## config.mk

```make
export PLATFORM = asap7
export DESIGN_NAME = result_unloader
export DESIGN_NICKNAME = d
export VERILOG_FILES = /design/src/rtl/watchdog_pkg.sv /design/src/rtl/pin_sync.sv /design/src/rtl/result_unloader.sv
export SDC_FILE = /design/constraint.sdc
export NUM_CORES = 1
export LEC_CHECK = 0
export BUFFER_PORTS_ARGS = -buffer_cell BUFx2_ASAP7_75t_R
export CAP_MARGIN = 25
export CORE_ASPECT_RATIO = 0.5
export CORE_MARGIN = 0.5
export CORE_UTILIZATION = 45
export CORNER = BC
export CTS_CLUSTER_SIZE = 20
export DETAILED_ROUTE_END_ITERATION = 6
export PLACE_DENSITY = 0.67
export SYNTH_ARGS = -nofsm -noshare
export SYNTH_HDL_FRONTEND = slang
export SYNTH_HIERARCHICAL = 1
export SYNTH_MINIMUM_KEEP_SIZE = 0
export SYNTH_SLANG_ARGS = --single-unit
export TNS_END_PERCENT = 30
```

## constraint.sdc

```tcl
# times in ps, capacitances in fF
create_clock -name clk -period 230 [get_ports clk]
set_input_delay 46 -clock clk [delete_from_list [all_inputs] [get_ports clk]]
set_output_delay 46 -clock clk [all_outputs]
set_load 0.5 [all_outputs]
```

## src/rtl/watchdog_pkg.sv

```systemverilog
// rtl/watchdog_pkg.sv - shared types and constants for the result unloader
package watchdog_pkg;

    localparam int BYTES_PER_WORD = 4;
    localparam logic [1:0] LAST_BYTE_IDX = 2'(BYTES_PER_WORD - 1);

    typedef enum logic [1:0] {
        S_IDLE         = 2'd0,
        S_PRESENT      = 2'd1,
        S_WAIT_RELEASE = 2'd2
    } unloader_state_t;

    function automatic logic [7:0] select_byte(input logic [31:0] word, input logic [1:0] idx);
        return word[{idx, 3'b000} +: 8];
    endfunction

endpackage

```

## src/rtl/pin_sync.sv

```systemverilog
// rtl/pin_sync.sv - multi-flop synchronizer for an asynchronous input pin
module pin_sync #(
    parameter int STAGES = 2
) (
    input  logic clk,
    input  logic rst_n,
    input  logic ena,
    input  logic d,
    output logic q
);

    logic [STAGES-1:0] sync_q;

    always_ff @(posedge clk or negedge rst_n) begin
        if (!rst_n) begin
            sync_q <= '0;
        end else if (ena) begin
            sync_q[0] <= d;
            for (int i = 1; i < STAGES; i++) begin
                sync_q[i] <= sync_q[i-1];
            end
        end
    end

    assign q = sync_q[STAGES-1];

endmodule

```

## src/rtl/result_unloader.sv

```systemverilog
// rtl/result_unloader.sv - unloads a 32-bit result as four bytes over a four-phase pin handshake
module result_unloader
    import watchdog_pkg::*;
#(
    parameter int TIMEOUT_CYCLES = 1023,
    parameter int SYNC_STAGES    = 2
) (
    input  logic               clk,
    input  logic               rst_n,
    input  logic               ena,
    input  logic signed [31:0] result,
    input  logic               result_valid,
    input  logic               host_ack,
    output logic [7:0]         out_pins,
    output logic               out_valid,
    output logic               out_last,
    output logic               unloader_busy,
    output logic               frame_done,
    output logic               timeout_err,
    output logic               overrun_err
);

    localparam int CNT_W = $clog2(TIMEOUT_CYCLES + 1);
    localparam logic [CNT_W-1:0] CNT_LAST = CNT_W'(TIMEOUT_CYCLES - 1);

    unloader_state_t  state;
    logic [31:0]      hold;
    logic [1:0]       byte_idx;
    logic [CNT_W-1:0] cnt;
    logic             frame_done_q;
    logic             ack_s;

    pin_sync #(.STAGES(SYNC_STAGES)) u_ack_sync (
        .clk   (clk),
        .rst_n (rst_n),
        .ena   (ena),
        .d     (host_ack),
        .q     (ack_s)
    );

    // Ack edges are tested before the timeout so a late but valid handshake still completes.
    always_ff @(posedge clk or negedge rst_n) begin
        if (!rst_n) begin
            state        <= S_IDLE;
            hold         <= '0;
            byte_idx     <= '0;
            cnt          <= '0;
            frame_done_q <= 1'b0;
            timeout_err  <= 1'b0;
            overrun_err  <= 1'b0;
        end else if (ena) begin
            frame_done_q <= 1'b0;
            if (result_valid && state != S_IDLE) begin
                overrun_err <= 1'b1;
            end
            case (state)
                S_IDLE: begin
                    if (result_valid) begin
                        hold        <= $unsigned(result);
                        byte_idx    <= '0;
                        cnt         <= '0;
                        timeout_err <= 1'b0;
                        state       <= S_PRESENT;
                    end
                end
                S_PRESENT: begin
                    if (ack_s) begin
                        cnt   <= '0;
                        state <= S_WAIT_RELEASE;
                    end else if (cnt == CNT_LAST) begin
                        cnt         <= '0;
                        timeout_err <= 1'b1;
                        state       <= S_IDLE;
                    end else begin
                        cnt <= cnt + 1'b1;
                    end
                end
                S_WAIT_RELEASE: begin
                    if (!ack_s) begin
                        cnt <= '0;
                        if (byte_idx == LAST_BYTE_IDX) begin
                            frame_done_q <= 1'b1;
                            state        <= S_IDLE;
                        end else begin
                            byte_idx <= byte_idx + 1'b1;
                            state    <= S_PRESENT;
                        end
                    end else if (cnt == CNT_LAST) begin
                        cnt         <= '0;
                        timeout_err <= 1'b1;
                        state       <= S_IDLE;
                    end else begin
                        cnt <= cnt + 1'b1;
                    end
                end
                default: state <= S_IDLE;
            endcase
        end
    end

    assign out_valid     = (state == S_PRESENT);
    assign out_pins      = select_byte(hold, byte_idx);
    assign out_last      = out_valid && (byte_idx == LAST_BYTE_IDX);
    assign unloader_busy = (state != S_IDLE);
    assign frame_done    = frame_done_q & ena;

endmodule
```

==> results.py, run 1 <==
metrics = {
    "run_status": {
        "run_status": "finished with violations",
        "failed_checks": "negative setup slack",
    },
    "yosys": {
        "synthCells": 288,
        "synth_cell_types": 32,
        "yosys_warn_count": 33,
        "synth_seq_area_share_pct": 47.5,
        "synth_top_cell_area_share_pct": 47.5,
        "yosys.cell_count.top_type": "AO21x1_ASAP7_75t_R",
        "postSynth.asyncResetShare_pct": 100,
        "netlist_area_um2": 40.7,
        "netlist_top_cells_area": "DFFASRHQNx1_ASAP7_75t_R 48%, AO21x1_ASAP7_75t_R 12%, NOR2x1_ASAP7_75t_R 9.7%, OA211x2_ASAP7_75t_R 4.6%, INVx1_ASAP7_75t_R 3.3%",
        "synth_area_per_cell_um2": 0.141,
        "synth_flop_cell": "DFFASRHQNx1_ASAP7_75t_R",
        "yosysTopAreaCell": "DFFASRHQNx1_ASAP7_75t_R",
        "synth-seq-cells": 51,
        "synth.top_cells.by_count": "54 x AO21x1_ASAP7_75t_R, 51 x DFFASRHQNx1_ASAP7_75t_R, 45 x NOR2x1_ASAP7_75t_R",
    },
    "global_routing": {
        "maximum_number_of_pins_on_one_net_before_global_route_repair": 52,
        "grt_overflow": 0,
        "first_global_vias": 2744,
        "global_route_wire_length_before_repair_mm": 1.22,
        "grt_util_all_layers_pct": 8.56,
    },
    "final_layout": {
        "design.final.nets": 418,
        "drive_above_1_share_pct": 28.5,
        "fillers": 475,
        "antenna_cells": 0,
        "finish.instance_area_um2": 47.7,
        "synthToLayoutAreaGrowth_pct": 17.4,
        "stdcell_count": 430,
    },
    "drt": {
        "drt_wl_total_um": 732,
        "vias_per_cell": 6.59,
        "postRouteAntennaNets": 0,
        "drc_violations_left": 0,
        "dr_total_vias": 2833,
        "routedWlPerCell_um": 1.70,
        "wl_m3_um": 345,
        "m2Wirelength_um": 292,
        "dr_iter_0_viols": 96,
        "dr_wl_m4_um": 62,
        "firstDrtPassIters": 3,
    },
    "place": {
        "placed_instances": 422,
        "detailed_place.area_um2": 46.9,
        "detailedPlace.worstSlack_ps": 27.2,
        "hpwlAfterDp_um": 523,
        "io_buffers": 50,
        "finalWeightedCongestion": 0.547,
    },
    "setup_path": {
        "timing.critical_path.arrival_ps": 186,
        "crit_required_ps": 184,
        "worstPathCellList": "BUFx10 -> NAND2x1 -> OA211x2 -> AO21x1 -> BUFx2",
        "worst-path-max-fanout": 35,
        "worst_path_max_delay_cell": "DFFASRHQNx1_ASAP7_75t_R",
        "timing.critical_path.slowest_cell_delay_ps": 45,
        "worst-r2r-setup-slack_ps": 30,
        "critical_path.endpoint_type": "output pin",
        "setup.worst_path.class": "register to output pin",
        "cp-start-kind": "register",
    },
    "cts": {
        "ctsLongestPathBuffers": 2,
        "cts_buffers": 5,
        "clock_tree.htree_level_count": 2,
        "cts-hold-fix-buffers": 0,
        "cts.reportedPaths.clkPinSlew_ps": 22,
        "tritoncts": "built",
        "clock_sink_count": 51,
        "cts-root-buf": "BUFx4_ASAP7_75t_R",
        "clock_latency_ps": 44,
    },
    "sta": {
        "fin_ws_ps": -2.30,
        "skew_ps": 2.76,
        "holdWs_ps": 11.6,
        "setup_viol_count_final": 5,
        "period_share_pct": 101,
        "layout_min_cycle_time_ps": 232,
        "fmax_mhz": 4300,
        "final_hold_viol_count": 0,
        "worst_pin_slew_ps": 182,
        "final-max-slew-violation-count": 0,
        "timing.slew.headroom_pct": 43.1,
        "rsz0062_at_grt": "true",
    },
    "floorplan": {
        "core_area_um2": 86.8,
        "design.die.area_um2": 112,
        "die_w_um": 14.4,
        "top_level_ports": 51,
        "num_rows": 24,
        "fp.dieH_um": 7.72,
        "initial_cell_density_of_the_core_pct": 46.9,
    },
    "job": {
        "max-cap-violations": 0,
    },
    "pwr": {
        "vdd.ir_drop.worst_mv": 6.89,
        "total_power_w": 0.00152,
        "p_leak_nw": 22.1,
        "power_density_nw_per_um2": 31900,
    },
    "hold_path": {
        "worst_min_delay_path_class": "primary input to register",
    },
}
layout make-up:
type	count	area (um^2)	area share (%)
sequential	51	19.3	40.5
multi-input combinational	184	18.1	38.0
timing repair buffer	55	4.37	9.17
tie	51	2.23	4.67
inverter	33	1.50	3.15
tap	48	1.40	2.93
clock buffer	5	0.510	1.07
clock inverter	3	0.233	0.489
worst paths after layout:
check,start,endpoint,cells past startpoint
max reg2reg,state[0],cnt[9],4
min reg2reg,overrun_err,overrun_err,1
max,byte_idx[1],out_pins[3],5
min in group asynchronous,rst_n,cnt[5],1
min,result[24],hold[24],2
max in group asynchronous,rst_n,hold[1],1
layer usage:
| metal | track usage (%) | share of wire [%] |
|---|---|---|
| M2 | 19.7 | 40 |
| M6 | 0 | 0 |
| M7 | 0 | 0 |
| M3 | 16.4 | 47 |
| M5 | 2.90 | 4.2 |
| M4 | 2.94 | 8.5 |
cell usage in the layout (no fill, tap or decap), types with 3 or more instances in the layout:
master                   instances
DFFASRHQNx1_ASAP7_75t_R         51
AND3x1_ASAP7_75t_R               3
INVx1_ASAP7_75t_R               31
OA211x2_ASAP7_75t_R             16
XNOR2x2_ASAP7_75t_R              5
OR5x1_ASAP7_75t_R                3
TIEHIx1_ASAP7_75t_R             51
OA21x2_ASAP7_75t_R              10
AND2x2_ASAP7_75t_R               3
AO21x1_ASAP7_75t_R              54
OAI21x1_ASAP7_75t_R              6
NOR2x1_ASAP7_75t_R              45
OR2x2_ASAP7_75t_R                3
BUFx2_ASAP7_75t_R               50
OR4x1_ASAP7_75t_R                3
BUFx6f_ASAP7_75t_R               3
OR3x1_ASAP7_75t_R                6
BUFx4_ASAP7_75t_R                5
NAND2x1_ASAP7_75t_R             12
kinds of logic (layout without fill, tap and decap cells):
family / Yosys count / after routing / share of synthesized area, %
DFF: 51 / 51 / 47.5
other: 2 / 51 / 0.215
xor gates and xnor gates: 5 / 5 / 1.97
AOI/OAI and AO/OA: 96 / 96 / 24.0
buffers and inverters: 51 / 96 / 7.64
and+or+nand+nor: 83 / 83 / 18.6
worst max-delay path, delay by kind of cell, from the launching register on:
family	cells	cell delay, ps
compound gates	2	42
buf+inv	2	39
simple gates	1	8
flops	1	45
power breakdown:
group,internal [W],switching [W],total (W),leakage (nW)
sequential,0.000485,0.000120,0.000605,5.73
clock,0.0000602,0.000115,0.000176,0.544
combinational,0.000401,0.000342,0.000743,15.8
total,0.000946,0.000578,0.00152,22.1
per-stage QoR:
stage | utilization (%) | TNS, ps
finish | 55.0 | -6.20
floorplan | - | 0
global route | 55.0 | -36.9
CTS | 55.0 | 0
global placement | 54.1 | 0
detailed placement | 54.1 | 0
sequential cells by signal, indices dropped and copies added, names as in the netlist:
name	flops
byte_idx	2
cnt	10
frame_done_q	1
hold	32
overrun_err	1
state	2
timeout_err	1
u_ack_sync/sync_q	2
repair_timing:
item,in CTS,in global routing
setup buffers,0,0
endpoints found under the setup margin,8,8
resized for setup,1,0
No activity file was read; power rests on OpenSTA's default activity.
==> run 2: changes to the inputs <==
--- a/config.mk
+++ b/config.mk
@@ -11,6 +11,7 @@
 export CORE_MARGIN = 0.5
 export CORE_UTILIZATION = 45
 export CORNER = BC
+export CTS_BUF_LIST = BUFx16f_ASAP7_75t_R
 export CTS_CLUSTER_SIZE = 20
 export DETAILED_ROUTE_END_ITERATION = 6
 export PLACE_DENSITY = 0.67
==> run 2 against run 1 <==
The run now ends clean. Critical path depth unchanged. Global-route usage about the same. Critical path type unchanged. Highest routed layer unchanged. Clock skew shrank 0.69 ps. Non-clock buffer count is the same.
==> results.py, run 2 (synthesis results as in run 1) <==
metrics = {
    "setup_path": {
        "crit_required_ps": 184,
        "cp.buffers_inverters": 2,
        "timing.critical_path.arrival_ps": 175,
        "worstPathCellList": "BUFx6f -> NAND2x1 -> OA211x2 -> AO21x1 -> BUFx2",
        "setup.worst_path.class": "register to output pin",
        "worst_path_max_delay_cell": "DFFASRHQNx1_ASAP7_75t_R",
        "critical_path.endpoint_type": "output pin",
        "cp-start-kind": "register",
        "timing.critical_path.slowest_cell_delay_ps": 42,
        "worst-path-max-fanout": 35,
        "cpLargestDelayFamily": "compound AO/OA/AOI/OAI gates",
    },
    "cts": {
        "cts-hold-fix-buffers": 0,
        "cts.repair_timing.setup_buffer_count": 0,
        "ctsLongestPathBuffers": 2,
        "cts-root-buf": "BUFx16f_ASAP7_75t_R",
        "cts.reportedPaths.clkPinSlew_ps": 12,
        "clock_tree.htree_level_count": 2,
        "clock_latency_ps": 32,
        "post_cts.resized_instances": 0,
        "cts_buffers": 5,
        "tritoncts": "built",
        "clock_sink_count": 51,
    },
    "sta": {
        "fmax_mhz": 4530,
        "skew_ps": 2.07,
        "fin_ws_ps": 9.11,
        "timing.slew.headroom_pct": 39.4,
        "totalNegativeSetupSlack_ps": 0,
        "worst_pin_slew_ps": 194,
        "layout_min_cycle_time_ps": 221,
        "setup_viol_count_final": 0,
        "rsz0062_at_grt": "false",
        "final-max-slew-violation-count": 0,
        "period_share_pct": 96.0,
        "final_hold_viol_count": 0,
    },
    "floorplan": {
        "num_rows": 24,
        "die_w_um": 14.4,
        "core_area_um2": 86.8,
        "design.die.area_um2": 112,
        "top_level_ports": 51,
        "fp.dieH_um": 7.72,
        "initial_cell_density_of_the_core_pct": 46.9,
    },
    "drt": {
        "firstDrtPassIters": 3,
        "dr_total_vias": 2857,
        "postRouteAntennaNets": 0,
        "drt_wl_total_um": 738,
        "drc_violations_left": 0,
        "routedWlPerCell_um": 1.72,
        "vias_per_cell": 6.64,
        "dr_iter_0_viols": 79,
    },
    "final_layout": {
        "top_register": "hold",
        "finish.instance_area_um2": 48.8,
        "design.final.nets": 418,
        "layout_common_cells": "54 x AO21x1_ASAP7_75t_R, 51 x DFFASRHQNx1_ASAP7_75t_R, 51 x TIEHIx1_ASAP7_75t_R",
        "drive_above_1_share_pct": 28.5,
        "mostFrequentLayoutCell": "AO21x1_ASAP7_75t_R",
        "largest_register_ff_count": 32,
        "antenna_cells": 0,
        "top_regs": "hold x32, cnt x10",
        "layout.core_utilization_pct": 56.2,
        "synthToLayoutAreaGrowth_pct": 19.9,
        "stdcell_count": 430,
    },
    "pwr": {
        "power.net_switching_w": 0.000598,
        "share_seq_of_total_power_pct": 36.1,
        "p_leak_nw": 23.2,
        "power_density_nw_per_um2": 34700,
        "clkPwrFrac_pct": 20.2,
        "internal-power_w": 0.00109,
        "vdd.ir_drop.worst_mv": 11.1,
        "fraction_of_power_consumed_by_combinational_cells_pct": 43.8,
        "p_sw_share_pct": 35.4,
    },
    "run_status": {
        "run_status": "finished clean",
    },
    "hold_path": {
        "worst_min_delay_path_class": "primary input to register",
    },
    "job": {
        "max-cap-violations": 0,
    },
    "global_routing": {
        "grt_overflow": 0,
        "maximum_number_of_pins_on_one_net_before_global_route_repair": 52,
        "first_global_vias": 2735,
        "grt_util_all_layers_pct": 8.59,
        "global_route_wire_length_before_repair_mm": 1.22,
    },
    "place": {
        "detailedPlace.worstSlack_ps": 27.2,
        "io_buffers": 50,
        "placed_instances": 422,
        "hpwlAfterDp_um": 523,
        "finalWeightedCongestion": 0.547,
        "detailed_place.area_um2": 46.9,
    },
}
==> run 2: changes by cell type in the layout (fill, tap and decap cells not counted) <==
cell and change:
BUFx10_ASAP7_75t_R -1, BUFx16f_ASAP7_75t_R +5, BUFx4_ASAP7_75t_R -5, BUFx6f_ASAP7_75t_R +1
==> run 2: area by class of cell <==
type,instances,area (um^2)
Sequential cell,51,19.3
Tie cell,51,2.23
Multi-Input combinational cell,184,18.1
Inverter,33,1.50
Tap cell,48,1.40
Clock inverter,3,0.233
Clock buffer,5,1.60
Fill cell,476,38.0
Timing Repair Buffer,55,4.32
==> run 2: worst paths after layout <==
check                                 start          end  slack, ps  cells after the start
max in group asynchronous             rst_n     hold[11]        145                      1
min in group asynchronous             rst_n       cnt[5]         35                      1
worst min-delay path             result[23]     hold[23]         25                      2
worst max register to register     state[0]       cnt[9]         29                      4
worst max-delay path            byte_idx[1]  out_pins[3]          9                      5
worst min register to register  overrun_err  overrun_err         38                      1
==> run 2: metrics by stage <==
stage	hold slack (ps)	total power, W
finish	24.8	0.00169
global route	24.0	0.00175
CTS	25.2	0.00170
detailed placement	38.7	0.00136
global placement	38.8	0.00135
floorplan	29.1	0.00123
==> run 2: layer usage <==
layer  part of all wire, %  global-route usage [%]  routed length (um)  vias to the layer above
M1                       -                       -                   -                     1094
M2                      40                    19.8                 295                     1574
M3                      47                    16.6                 349                      145
M4                     8.5                    3.08                  63                       44
M5                     3.9                    2.67                  29                        0
M6                       0                       0                   0                        0
M7                       0                       0                   0                        -
==> run 2: power by group through the flow <==
stage / clock network [W] / logic, W / registers, W
after floorplan: 0 / 0.000645 / 0.000589
after detailed placement: 0 / 0.000741 / 0.000615
after global routing: 0.000356 / 0.000776 / 0.000618
after global placement: 0 / 0.000733 / 0.000613
after CTS: 0.000345 / 0.000744 / 0.000609
final: 0.000341 / 0.000739 / 0.000609
==> run 3: changes to the inputs <==
--- a/config.mk
+++ b/config.mk
@@ -15,6 +15,7 @@
 export CTS_CLUSTER_SIZE = 20
 export DETAILED_ROUTE_END_ITERATION = 6
 export PLACE_DENSITY = 0.67
+export REMOVE_ABC_BUFFERS = 1
 export SYNTH_ARGS = -nofsm -noshare
 export SYNTH_HDL_FRONTEND = slang
 export SYNTH_HIERARCHICAL = 1
==> run 3 against run 2 <==
Combinational power fell by 0.7%. First-iteration DRC count increased by 15%. Worst setup slack better by 2.6 ps. Sequential power hardly changed. Non-clock buffer count up 1. Critical path depth unchanged. Hold slack better by 1.5 ps. Sequential cell count stayed put.
==> results.py, run 3 (synthesis results as in run 1) <==
metrics = {
    "final_layout": {
        "drive_above_1_share_pct": 28.7,
        "top_register": "hold",
        "layout.core_utilization_pct": 56.1,
        "multi_input_combinational_cell_area_um2": 18.1,
        "finish.instance_area_um2": 48.7,
        "antenna_cells": 0,
        "stdcell_count": 431,
        "largest_register_ff_count": 32,
        "mostFrequentLayoutCell": "AO21x1_ASAP7_75t_R",
        "design.final.nets": 419,
        "top_regs": "hold x32, cnt x10",
        "layout_common_cells": "54 x AO21x1_ASAP7_75t_R, 51 x DFFASRHQNx1_ASAP7_75t_R, 51 x TIEHIx1_ASAP7_75t_R",
        "fillers": 451,
        "synthToLayoutAreaGrowth_pct": 19.7,
        "sequential_cell_area_um2": 19.3,
    },
    "setup_path": {
        "crit_required_ps": 184,
        "worst-r2r-setup-slack_ps": 28,
        "setup.worst_path.class": "register to output pin",
        "cpLargestDelayFamily": "buffers and inverters",
        "worst_path_max_delay_cell": "DFFASRHQNx1_ASAP7_75t_R",
        "worst-path-max-fanout": 20,
        "critical_path.endpoint_type": "output pin",
        "cp-start-kind": "register",
        "worstPathCellList": "BUFx3 -> NAND2x1 -> OA211x2 -> AO21x1 -> BUFx2",
        "cp.buffers_inverters": 2,
        "timing.critical_path.arrival_ps": 172,
        "timing.critical_path.slowest_cell_delay_ps": 42,
    },
    "drt": {
        "dr_wl_m4_um": 62,
        "wl_m3_um": 344,
        "dr_total_vias": 2844,
        "drc_violations_left": 0,
        "routedWlPerCell_um": 1.59,
        "drt_wl_total_um": 686,
        "firstDrtPassIters": 2,
        "dr_iter_0_viols": 91,
        "m2Wirelength_um": 249,
        "postRouteAntennaNets": 0,
        "vias_per_cell": 6.60,
    },
    "global_routing": {
        "globalRoutem4Util_pct": 2.30,
        "first_global_vias": 2681,
        "grt_util_all_layers_pct": 7.87,
        "global_route.peak_usage_layer": "M2",
        "globalRoutem3Util_pct": 16.0,
        "maximum_number_of_pins_on_one_net_before_global_route_repair": 52,
        "grt_overflow": 0,
        "global_route_wire_length_before_repair_mm": 1.12,
        "grt_use_m2_pct": 17.6,
    },
    "sta": {
        "skew_ps": 2.46,
        "final_hold_viol_count": 0,
        "worst_pin_slew_ps": 126,
        "totalNegativeSetupSlack_ps": 0,
        "rsz0062_at_grt": "false",
        "setup_viol_count_final": 0,
        "final-max-slew-violation-count": 0,
        "layout_min_cycle_time_ps": 218,
        "period_share_pct": 94.9,
        "fmax_mhz": 4580,
        "timing.slew.headroom_pct": 60.7,
    },
    "floorplan": {
        "core_area_um2": 86.8,
        "design.die.area_um2": 112,
        "top_level_ports": 51,
        "die_w_um": 14.4,
        "initial_cell_density_of_the_core_pct": 46.9,
        "num_rows": 24,
        "fp.dieH_um": 7.72,
    },
    "place": {
        "placed_instances": 423,
        "io_buffers": 50,
        "hpwlAfterDp_um": 483,
        "finalWeightedCongestion": 0.551,
        "detailed_place.area_um2": 46.8,
    },
    "cts": {
        "cts.reportedPaths.clkPinSlew_ps": 10,
        "cts.repair_timing.setup_buffer_count": 0,
        "tritoncts": "built",
        "cts_buffers": 5,
        "ctsLongestPathBuffers": 2,
        "cts-root-buf": "BUFx16f_ASAP7_75t_R",
        "clock_latency_ps": 33,
        "clock_tree.htree_level_count": 2,
        "cts-hold-fix-buffers": 0,
        "post_cts.resized_instances": 0,
        "clock_sink_count": 51,
    },
    "job": {
        "max-cap-violations": 0,
    },
    "pwr": {
        "power_density_nw_per_um2": 34600,
        "p_leak_nw": 23.1,
        "vdd.ir_drop.worst_mv": 10.9,
    },
    "hold_path": {
        "worst_min_delay_path_class": "primary input to register",
    },
    "run_status": {
        "run_status": "finished clean",
    },
}
run 3: cell count changes in the layout (fill, tap and decap cells not counted):
cell,delta
BUFx3_ASAP7_75t_R,+4
BUFx6f_ASAP7_75t_R,-3
INVx3_ASAP7_75t_R,-2
INVx2_ASAP7_75t_R,+1
INVx5_ASAP7_75t_R,+1
run 3: per-layer routing:
layer  vias up  share of wire (%)
M2        1533                 36
M5           0                4.4
M4          45                9.0
M3         170                 50
M7           -                  0
M1        1096                  -
M6           0                  0
run 3: worst register-to-register path, stage by stage, from the launching register on:
cell and delay (ps):
DFFASRHQNx1_ASAP7_75t_R 62, AND2x4_ASAP7_75t_R 31, AO21x1_ASAP7_75t_R 45, OR3x1_ASAP7_75t_R 34
OA211x2_ASAP7_75t_R 25
run 3: worst paths after layout:
| check | startpoint | end | cells after the start |
|---|---|---|---|
| max | byte_idx[1] | out_pins[5] | 5 |
| min | result[17] | hold[17] | 2 |
| max reg2reg | state[0] | cnt[9] | 4 |
| min reg2reg | overrun_err | overrun_err | 1 |
| max in group asynchronous | rst_n | hold[9] | 2 |
| min in group asynchronous | rst_n | cnt[5] | 2 |
run 3: cell type report:
type,count,share of cell area (%)
clock buffers,5,3.29
clock inverters,3,0.509
inverters,33,3.08
multi-input cells,184,37.3
flip-flops and latches,51,39.7
well taps,48,2.88
tie cells,51,4.58
repair buffers,56,8.69
run 3: where the power goes:
group          internal (W)  switching [W]  leakage, nW
sequential         0.000488       0.000119         5.73
clock              0.000206       0.000135         1.81
combinational      0.000395       0.000339         15.5
run 3: metrics by stage:
stage	hold WS, ps	total power [W]	setup WS (ps)
2_1_floorplan	29.1	0.00119	3.72
3_3_place_gp	37.8	0.00134	30.9
3_5_place_dp	37.2	0.00135	28.5
4_1_cts	25.6	0.00169	11.2
5_1_grt	24.3	0.00174	4.46
6_report	26.3	0.00168	11.7
